--- src/rtl/mul_arbiter.sv ---
// Two-port round-robin front end for one shared iterative multiplier.
// Serves one transaction at a time and aborts it if the multiplier never completes.
module mul_arbiter #(
  parameter int WIDTH   = 32,
  parameter int TIMEOUT = 255
) (
  input  logic               clock,
  input  logic               reset_n,
  input  logic               req0,
  input  logic               req1,
  input  logic [WIDTH-1:0]   mplier0,
  input  logic [WIDTH-1:0]   mcand0,
  input  logic [WIDTH-1:0]   mplier1,
  input  logic [WIDTH-1:0]   mcand1,
  output logic               gnt0,
  output logic               gnt1,
  output logic               rvalid0,
  output logic               rvalid1,
  output logic [2*WIDTH-1:0] result0,
  output logic [2*WIDTH-1:0] result1,
  output logic               err0,
  output logic               err1,
  output logic               mul_start,
  output logic [WIDTH-1:0]   mul_multiplier,
  output logic [WIDTH-1:0]   mul_multiplicand,
  input  logic [2*WIDTH-1:0] mul_result,
  input  logic               mul_done
);

  localparam int CW = $clog2(TIMEOUT + 1) + 1;

  typedef enum logic [1:0] {
    S_IDLE  = 2'd0,
    S_START = 2'd1,
    S_WAIT  = 2'd2,
    S_RESP  = 2'd3
  } state_t;

  state_t             r_state, w_state_next;
  logic               r_owner, w_owner;
  logic               r_last, w_last;
  logic               r_busy_seen, w_busy_seen;
  logic [CW-1:0]      r_cnt, w_cnt;
  logic               r_gnt0, r_gnt1, w_gnt0, w_gnt1;
  logic               r_rvalid0, r_rvalid1, w_rvalid0, w_rvalid1;
  logic               r_err0, r_err1, w_err0, w_err1;
  logic [2*WIDTH-1:0] r_result0, r_result1, w_result0, w_result1;
  logic               r_mul_start, w_mul_start;
  logic [WIDTH-1:0]   r_mplier, r_mcand, w_mplier, w_mcand;
  logic               w_pick;

  // Winner: the lone requester, or the port not served last when both ask.
  assign w_pick = (req0 & req1) ? ~r_last : req1;

  always_comb begin
    w_state_next = r_state;
    w_owner      = r_owner;
    w_last       = r_last;
    w_busy_seen  = r_busy_seen;
    w_cnt        = r_cnt;
    w_gnt0       = 1'b0;
    w_gnt1       = 1'b0;
    w_rvalid0    = 1'b0;
    w_rvalid1    = 1'b0;
    w_err0       = r_err0;
    w_err1       = r_err1;
    w_result0    = r_result0;
    w_result1    = r_result1;
    w_mul_start  = 1'b0;
    w_mplier     = r_mplier;
    w_mcand      = r_mcand;
    case (r_state)
      S_IDLE: begin
        if (mul_done && (req0 || req1)) begin
          w_owner      = w_pick;
          w_mplier     = w_pick ? mplier1 : mplier0;
          w_mcand      = w_pick ? mcand1 : mcand0;
          w_gnt0       = ~w_pick;
          w_gnt1       = w_pick;
          w_mul_start  = 1'b1;
          w_state_next = S_START;
        end else begin
          w_state_next = S_IDLE;
        end
      end
      S_START: begin
        w_busy_seen  = 1'b0;
        w_cnt        = '0;
        w_state_next = S_WAIT;
      end
      S_WAIT: begin
        w_busy_seen = r_busy_seen | ~mul_done;
        w_cnt       = r_cnt + CW'(1);
        // Completion only counts once the multiplier has been seen busy.
        if (r_busy_seen && mul_done) begin
          if (r_owner) begin
            w_result1 = mul_result;
            w_err1    = 1'b0;
            w_rvalid1 = 1'b1;
          end else begin
            w_result0 = mul_result;
            w_err0    = 1'b0;
            w_rvalid0 = 1'b1;
          end
          w_state_next = S_RESP;
        end else if (r_cnt == CW'(TIMEOUT - 1)) begin
          if (r_owner) begin
            w_result1 = '0;
            w_err1    = 1'b1;
            w_rvalid1 = 1'b1;
          end else begin
            w_result0 = '0;
            w_err0    = 1'b1;
            w_rvalid0 = 1'b1;
          end
          w_state_next = S_RESP;
        end else begin
          w_state_next = S_WAIT;
        end
      end
      S_RESP: begin
        w_last       = r_owner;
        w_state_next = S_IDLE;
      end
      default: begin
        w_state_next = S_IDLE;
      end
    endcase
  end

  always_ff @(posedge clock or negedge reset_n) begin
    if (!reset_n) begin
      r_state     <= S_IDLE;
      r_owner     <= 1'b0;
      r_last      <= 1'b1;
      r_busy_seen <= 1'b0;
      r_cnt       <= '0;
      r_gnt0      <= 1'b0;
      r_gnt1      <= 1'b0;
      r_rvalid0   <= 1'b0;
      r_rvalid1   <= 1'b0;
      r_err0      <= 1'b0;
      r_err1      <= 1'b0;
      r_result0   <= '0;
      r_result1   <= '0;
      r_mul_start <= 1'b0;
      r_mplier    <= '0;
      r_mcand     <= '0;
    end else begin
      r_state     <= w_state_next;
      r_owner     <= w_owner;
      r_last      <= w_last;
      r_busy_seen <= w_busy_seen;
      r_cnt       <= w_cnt;
      r_gnt0      <= w_gnt0;
      r_gnt1      <= w_gnt1;
      r_rvalid0   <= w_rvalid0;
      r_rvalid1   <= w_rvalid1;
      r_err0      <= w_err0;
      r_err1      <= w_err1;
      r_result0   <= w_result0;
      r_result1   <= w_result1;
      r_mul_start <= w_mul_start;
      r_mplier    <= w_mplier;
      r_mcand     <= w_mcand;
    end
  end

  assign gnt0             = r_gnt0;
  assign gnt1             = r_gnt1;
  assign rvalid0          = r_rvalid0;
  assign rvalid1          = r_rvalid1;
  assign err0             = r_err0;
  assign err1             = r_err1;
  assign result0          = r_result0;
  assign result1          = r_result1;
  assign mul_start        = r_mul_start;
  assign mul_multiplier   = r_mplier;
  assign mul_multiplicand = r_mcand;

endmodule

--- config.mk ---
export PLATFORM = asap7
export DESIGN_NAME = mul_arbiter
export DESIGN_NICKNAME = d
export VERILOG_FILES = /design/src/rtl/mul_arbiter.sv
export SDC_FILE = /design/constraint.sdc
export NUM_CORES = 1
export LEC_CHECK = 0
export BUFFER_PORTS_ARGS = -buffer_cell BUFx4_ASAP7_75t_R
export CAP_MARGIN = 20
export CELL_PAD_IN_SITES_DETAIL_PLACEMENT = 1
export CELL_PAD_IN_SITES_GLOBAL_PLACEMENT = 1
export CORE_UTILIZATION = 40
export CORNER = TC
export CTS_CLUSTER_SIZE = 10
export DETAILED_ROUTE_END_ITERATION = 10
export PLACE_DENSITY_LB_ADDON = 0.1
export SKIP_CTS_REPAIR_TIMING = 1
export SYNTH_ARGS = -nofsm -noshare
export SYNTH_HDL_FRONTEND = slang
export SYNTH_SLANG_ARGS = --single-unit
--- constraint.sdc ---
# times in ps, capacitances in fF
create_clock -name clock -period 330 [get_ports clock]
set_clock_uncertainty 5 [all_clocks]
set_input_delay 16.5 -clock clock [delete_from_list [all_inputs] [get_ports clock]]
set_output_delay 16.5 -clock clock [all_outputs]
set_load 2 [all_outputs]
* Yosys cells after proc, flatten, opt, wreduce, memory -nomap -nowiden
Cells that the tools add are included.
** Storage, ports and cells
- Bits in registers :: 213
- Latch bits :: 0
- RAM bits :: 0
- Memory bits (read-only) :: 0
- Input bits :: 197
- Memories :: 0
** Cells by class
- Add/subtract/negate cells :: 1
- Multipliers :: 0
- Div/mod/pow operators :: 0
- Order comparisons :: 0
- Equal/unequal tests :: 8
- Shift operators :: 0
- Muxes and demuxes :: 39
- Bitwise logic cells :: 5
- Reduce and logical (&&, ||, !) cells :: 9
** Operator list (number)
- two-way mux 64 bit :: 8
- two-way mux 32 bit :: 2
- two-way mux 1 bit :: 26
- case mux 9 bit (2 select lines) :: 1
- adder 9 x 1 -> 9 bit (second input constant) :: 1
- == test 9 x 8 -> 1 bit (second input constant) :: 1
- != test 2 bit (second input constant) :: 4
- case mux 2 bit (4 select lines) :: 1
- AND reduction 4 bit :: 2
- == test 2 bit (second input constant) :: 2
- nonzero test 2 bit :: 2
- inverter 1 bit :: 3
- == test 2 x 1 -> 1 bit (second input constant) :: 1
- logical AND 1 bit :: 2
- logical NOT 2 bit :: 1
- case mux 1 bit (2 select lines) :: 1
- AND reduction 2 bit :: 1
- AND 1 bit :: 1
- logical OR 1 bit :: 1
- OR 1 bit :: 1

* Longest topological paths before layout
Gate-level depths: netlist (run 1).
- Depth in word-level cells :: 5
- Mapped depth :: 8
- Depth with buffers taken out :: 4

* Worst setup path after synthesis (run 1)
No wires, ideal clock.
- Path type :: flip-flop to flip-flop
- From :: register r_state[1]
- To :: register r_result0[48], in the netlist result0[48]
- Data arrival time :: 233.7 ps
- Data required time :: 296.7 ps
- Setup slack :: 63.0 ps
- Cell stages (with the launch flop) :: 9
- Buffers on the path :: 4
- Period minus slack after synthesis :: 267.0 ps
- Cells stage by stage :: DFFASRHQNx1 INVx1 BUFx3 AND4x1 BUFx2 BUFx6f BUFx4f AOI22x1 OAI21x1
** Between the ends
- Longest elaborated chain between the ends :: 2
** Ends and longest elaborated chain
- start: declaration :: line 39 : state_t r_state, w_state_next;
- start signal: assignment :: line 150 : r_state <= w_state_next;
- == test 2 bit :: line 72 : case (r_state)
- AND reduction 4 bit (no source line)
- end signal: assignment :: line 161 : r_result0 <= w_result0;
- end: declaration :: line 47 : logic [2*WIDTH-1:0] r_result0, r_result1, w_result0, w_result1;
Every way passes these cells.
A chain may end at the register's enable or synchronous reset.

* Final worst setup path (run 1)
- From :: register r_owner
- To :: register r_result0[15], in the netlist result0[15]
** Between the ends
- Longest elaborated chain between the ends :: 2
- Elaborated cells between the ends (all ways) :: 3
- Classes of those cells :: eq/ne (2); reduce/logical (1)
** Ends and longest elaborated chain
- start: declaration :: line 40 : logic r_owner, w_owner;
- start signal: assignment :: line 151 : r_owner <= w_owner;
- != test 2 bit (no source line)
- AND reduction 4 bit (no source line) *
Every way passes the cells marked *; elsewhere a longest branch is shown, timed or not.

==> flow_summary.ini, run 1 <==
[sta]
setup_ws_ps = -73.16
finalCriticalPeriod_ps = 403.2
slew_headroom = 0.02698
slew_violations = 0
worst_pin_slew_ps = 311.4
finalSetupTns_ps = -2007
report.final.setup_viol = 55
hold_violations = 80
period_share = 1.222
hold_ws_ps = -54.03
max_freq_ghz = 2.480

[worst_setup_path]
cp-end-kind = flop
worst_ep_required_time_ps = 418
r2r.worst_path.cells = 6
criticalPathCategory = reg -> reg
arrival_ps = 491
path_max_fanout = 94
start_kind = flop

[cells_and_area]
fin_nets = 2328
fillers = 3183
diodes = 0
areaGrowthSynthToFinish_pct = 50.10
final_cells = 2302
layout-drive-gt1-share = 0.5042

[yosys]
yosysTopAreaCell = DFFASRHQNx1
synthTopCellsByCount = DFFASRHQNx1 (213), INVx1 (212), AND2x2 (131), OAI21x1 (131), NAND2x1 (130)
synth_top_cell_area_share = 0.4657
synth-adder-area-share = 0
yosys.area_share.simple = 0.1515
synth.area.top_cells = DFFASRHQNx1 (47%), AOI22x1 (11%), OAI21x1 (8.8%)
async_flop_share = 1.000
yosysWarningCount = 1
synth_xor_xnor_area_share = 0.0009251
avgSynthCellArea_um2 = 0.1489
syn_inst = 1164
yosysMostFrequentCell = DFFASRHQNx1
ys_ff_latch = 213
synth_compound_area_frac = 0.2726
synth_comb_area_leader = compound AO/OA/AOI/OAI gates
ys_seq_area_frac = 0.4657
synth.distinct_cells = 32
synthesis.area_um2 = 173.4
ys.flop_type = DFFASRHQNx1

[clocking]
cts_tree = done
path_clk_slew_ps = 16
clk_latency_ps = 100
cts_sinks = 213
htreeDepth = 1
clockBufferDepth = 3
cts_root_buf = BUFx4
cts-buffers-inserted = 28

[pwr]
irDropWorstVdd_mv = 6.255
p_leak_nw = 220.4
power_density_nw_per_um2 = 18280

[detailed_routing]
vias = 15533
firstDrtPassIters = 4
drtIter0Drc = 250
viasPerCell = 6.748
drt_drc_violations_left = 0
avgRoutedWirePerCell_um = 2.396
ant_nets = 0
routed_wl_um = 5516

[global_routing]
grt_first_pass_wirelength_um = 7275
gr-total-overflow = 0
grt_pass1_vias = 12904
grt_usage = 0.1075
grt_max_degree = 133

[job]
maxCapViolCount = 0

[die]
io_pins = 396
core_area_um2 = 426.6
dieArea_um2 = 520.7
rows = 76
start_util = 0.4064
dieWidth_um = 22.82
die_h_um = 22.82

[min_path]
hp-class = in -> reg
min_path_cells = 2

[place]
dpl.cell_count = 1866
dp_hpwl_um = 3397
pre_cts_slack_ps = 36.90
io_buffers = 395
gp_congestion = 0.5575

[status]
status = finished, violations left
failed_checks = hold timing, setup timing
## logic make-up (layout without fill, tap and decap cells)
| group | count (synthesis) | count (layout) |
|---|---|---|
| simple gates | 295 | 295 |
| xor+xnor | 1 | 1 |
| compound gates | 343 | 343 |
| flops | 213 | 213 |
| buf+inv | 311 | 1085 |
| other cells | 1 | 213 |
## flip-flops by register name, summed over array words and instances (netlist names)
name and count:
result1 64, result0 64, mul_multiplier 32, r_busy_seen 1
err1 1, r_cnt 9, r_last 1, gnt0 1
rvalid0 1, mul_start 1, err0 1, r_state 2
r_owner 1, mul_multiplicand 32, rvalid1 1, gnt1 1
## per-stage QoR
stage          power, mW  area [um^2]  utilization
2_1_floorplan      3.129        182.6            -
3_3_place_gp       3.856        224.0       0.5250
3_5_place_dp       3.882        224.0       0.5250
4_1_cts            4.570        231.5       0.5426
5_1_grt            4.912        260.2       0.6100
6_report           4.756        260.2       0.6100
## where the power goes
| part | internal, mW | switching, mW | leakage (nW) | total, mW |
|---|---|---|---|---|
| combinational | 1.33 | 1.46 | 171 | 2.79 |
| clock | 0.405 | 0.282 | 9.61 | 0.687 |
| sequential | 1.18 | 0.0976 | 40.1 | 1.28 |
| total | 2.92 | 1.84 | 220 | 4.76 |
## final timing paths
path	start	endpoint	slack (ps)
worst min-delay path	mplier1[9]	mul_multiplier[9]	-54
worst max register to register	r_owner	result0[15]	-73
min in group asynchronous	reset_n	result1[8]	23
worst min register to register	result1[37]	result1[37]	68
worst max-delay path	r_owner	result0[15]	-73
max in group asynchronous	reset_n	r_last	190
## layer usage
metal,routed length [um],GRT usage,up-vias
M7,0,0,-
M6,0,0,0
M5,325,0.04842,4
M4,489,0.03926,315
M3,2865,0.2095,966
M2,1836,0.2333,8618
M1,-,-,5630
## worst max-delay path, stage by stage (launching register included)
cell and delay [ps]:
DFFASRHQNx1 74, BUFx10 45, BUFx24 43, AND2x2 71, BUFx2 22, AOI22x1 16, OAI21x1 15
## placed cells by master (no fill, tap or decap), drive strengths merged
cell type / Yosys / routed
TIEHI: 1 / 213
AOI22: 128 / 128
OR3: 4 / 4
NAND2: 130 / 130
CKINVDC: 0 / 1
AND2: 131 / 131
AO21: 8 / 8
OR5: 1 / 1
AND4: 3 / 3
INV: 213 / 213
OA22: 2 / 2
XNOR2: 1 / 1
NOR3: 1 / 1
AND3: 9 / 9
AO32: 2 / 2
AOI21: 1 / 1
OR4: 5 / 5
AO222: 64 / 64
OA211: 3 / 3
NOR2: 6 / 6
AND5: 2 / 2
OA21: 3 / 3
OR2: 3 / 3
BUF: 98 / 871
DFFASRHQN: 213 / 213
AO22: 1 / 1
OAI21: 131 / 131
## layout make-up
type,instances,area (um^2),share of cell area
Tap cell,152,4.432,0.01703
Clock buffer,48,7.188,0.02762
Inverter,213,9.390,0.03608
Tie cell,213,9.317,0.03580
Sequential cell,213,80.74,0.3103
Clock inverter,1,0.3208,0.001233
Multi-Input combinational cell,639,73.76,0.2834
Timing Repair Buffer,823,75.09,0.2885
Note: power is estimated with default switching activity, not from simulation.
==> run 2, diff against run 1 <==
- CORE_MARGIN: not set -> 1.5
- CORE_UTILIZATION: 40 -> 38
- clock period: 330 -> 360 ps (I/O delays scaled with it)
==> run 2 against run 1 <==
Against the previous run:
- the flow finishes with violations (hold timing)
- utilization shrank 3.3 points
- hold slack gained 28 ps
- non-clock buffer count shrank 17
- power shrank 5.3%
- sequential power shrank 8%
- cell area shrank 0.46%
- sequential cell count is the same
- die area grew 14%
- sequential share of layout area grew 0.14 points
- fmax grew 13%
- critical path type unchanged
- largest cell class unchanged
- largest power group unchanged
==> flow_summary.ini, run 2 (synthesis gave the netlist of run 1 again) <==
[global_routing]
grt_usage = 0.09992
grt_first_pass_wirelength_um = 7570
grt_pass1_vias = 12694
grt_max_degree = 133
gr-total-overflow = 0

[worst_setup_path]
arrival_ps = 432
slowest_delay_ps = 58
cp-end-kind = flop
worst_ep_required_time_ps = 434
crit_chain = BUFx6f -> INVx3 -> OR4x1 -> BUFx24 -> NAND2x1 -> OAI21x1
crit_path_top_delay_cell = DFFASRHQNx1
criticalPathCategory = reg -> reg
start_kind = flop
path_max_fanout = 68

[die]
core_area_um2 = 449.2
rows = 78
dieWidth_um = 24.36
dieArea_um2 = 593.4
start_util = 0.3859
io_pins = 396
die_h_um = 24.36

[clocking]
clk_latency_ps = 92
clockBufferDepth = 3
cts-buffers-inserted = 25
cts_tree = done
cts_sinks = 213
cts_root_buf = BUFx8
path_clk_slew_ps = 11
htreeDepth = 1

[pwr]
total_power_mw = 4.504
power_density_nw_per_um2 = 17390
irDropWorstVdd_mv = 7.296
p_leak_nw = 220.5

[place]
pre_cts_slack_ps = 52.86
dp_hpwl_um = 3604
gp_congestion = 0.5574
io_buffers = 395
place_area_um2 = 223.5
dpl.cell_count = 1860

[cells_and_area]
areaGrowthSynthToFinish_pct = 49.42
final_util = 0.5767
fin_nets = 2308
final_area_um2 = 259.0
layout_commonest_cell = BUFx4
diodes = 0
final_cells = 2266
layout-drive-gt1-share = 0.4943
final_cell_mix = BUFx4 (394), BUFx2 (377), DFFASRHQNx1 (213), TIEHIx1 (213), INVx1 (211)
fillers = 3295

[sta]
grt_setup_unrepaired = false
max_freq_ghz = 2.794
worst_pin_slew_ps = 275.8
hold_violations = 52
slew_headroom = 0.1380
setup_ws_ps = 2.085
slew_violations = 0
report.final.setup_viol = 0
hold_ws_ps = -26.00
period_share = 0.9942
finalCriticalPeriod_ps = 357.9
finalSetupTns_ps = 0

[detailed_routing]
dr_wl_m4_um = 566
avgRoutedWirePerCell_um = 2.500
vias = 15339
ant_nets = 0
drtIter0Drc = 313
wl_m3_um = 2829
wl_m2_um = 1892
drt_drc_violations_left = 0
viasPerCell = 6.769
routed_wl_um = 5664
firstDrtPassIters = 4

[job]
maxCapViolCount = 0

[status]
status = finished, violations left
failed_checks = hold timing

[min_path]
hp-class = in -> reg
==> run 2: cell types whose count changed in the layout (fill, tap and decap cells not counted), sizes merged <==
| cell | previous run | this run |
|---|---|---|
| BUF | 871 | 831 |
| INV | 213 | 214 |
| CKINVDC | 1 | 0 |
==> run 2: critical path: cells and delay by family (launching register included) <==
| family | cells | cell delay (ps) |
|---|---|---|
| DFF | 1 | 58 |
| AOI/OAI and AO/OA | 1 | 15 |
| buffers and inverters | 3 | 79 |
| and+or+nand+nor | 2 | 105 |
==> run 2: worst paths after layout <==
check / cells past startpoint / slack (ps) / to / start
setup / recovery: 6 / 2 / result0[56] / r_state[0]
hold / removal: 3 / -26 / mul_multiplier[14] / mplier1[14]
setup reg to reg: 6 / 2 / result0[56] / r_state[0]
hold reg to reg: 3 / 68 / result0[39] / result0[39]
max in group asynchronous: 7 / 168 / r_last / reset_n
min in group asynchronous: 6 / 11 / result1[37] / reset_n
==> run 2: metal layers <==
layer / part of all wire / track usage
M2: 0.33 / 0.2141
M4: 0.10 / 0.04637
M6: 0 / 0
M5: 0.066 / 0.04185
M3: 0.50 / 0.1919
M7: 0 / 0
==> run 2: where the power goes <==
group / switching, mW / internal [mW]
registers: 0.0916 / 1.08
clock network: 0.283 / 0.445
logic: 1.34 / 1.26
==> run 2: final cells by class <==
type                       instances  area (um^2)  share of cell area
sequential                       213        80.74              0.3117
multi-input combinational        639        73.70              0.2845
timing repair buffer             806        73.64              0.2843
inverter                         213        9.390             0.03625
tie                              213        9.317             0.03597
clock buffer                      25        7.582             0.02927
tap                              156        4.549             0.01756
clock inverter                     1       0.1166           0.0004503
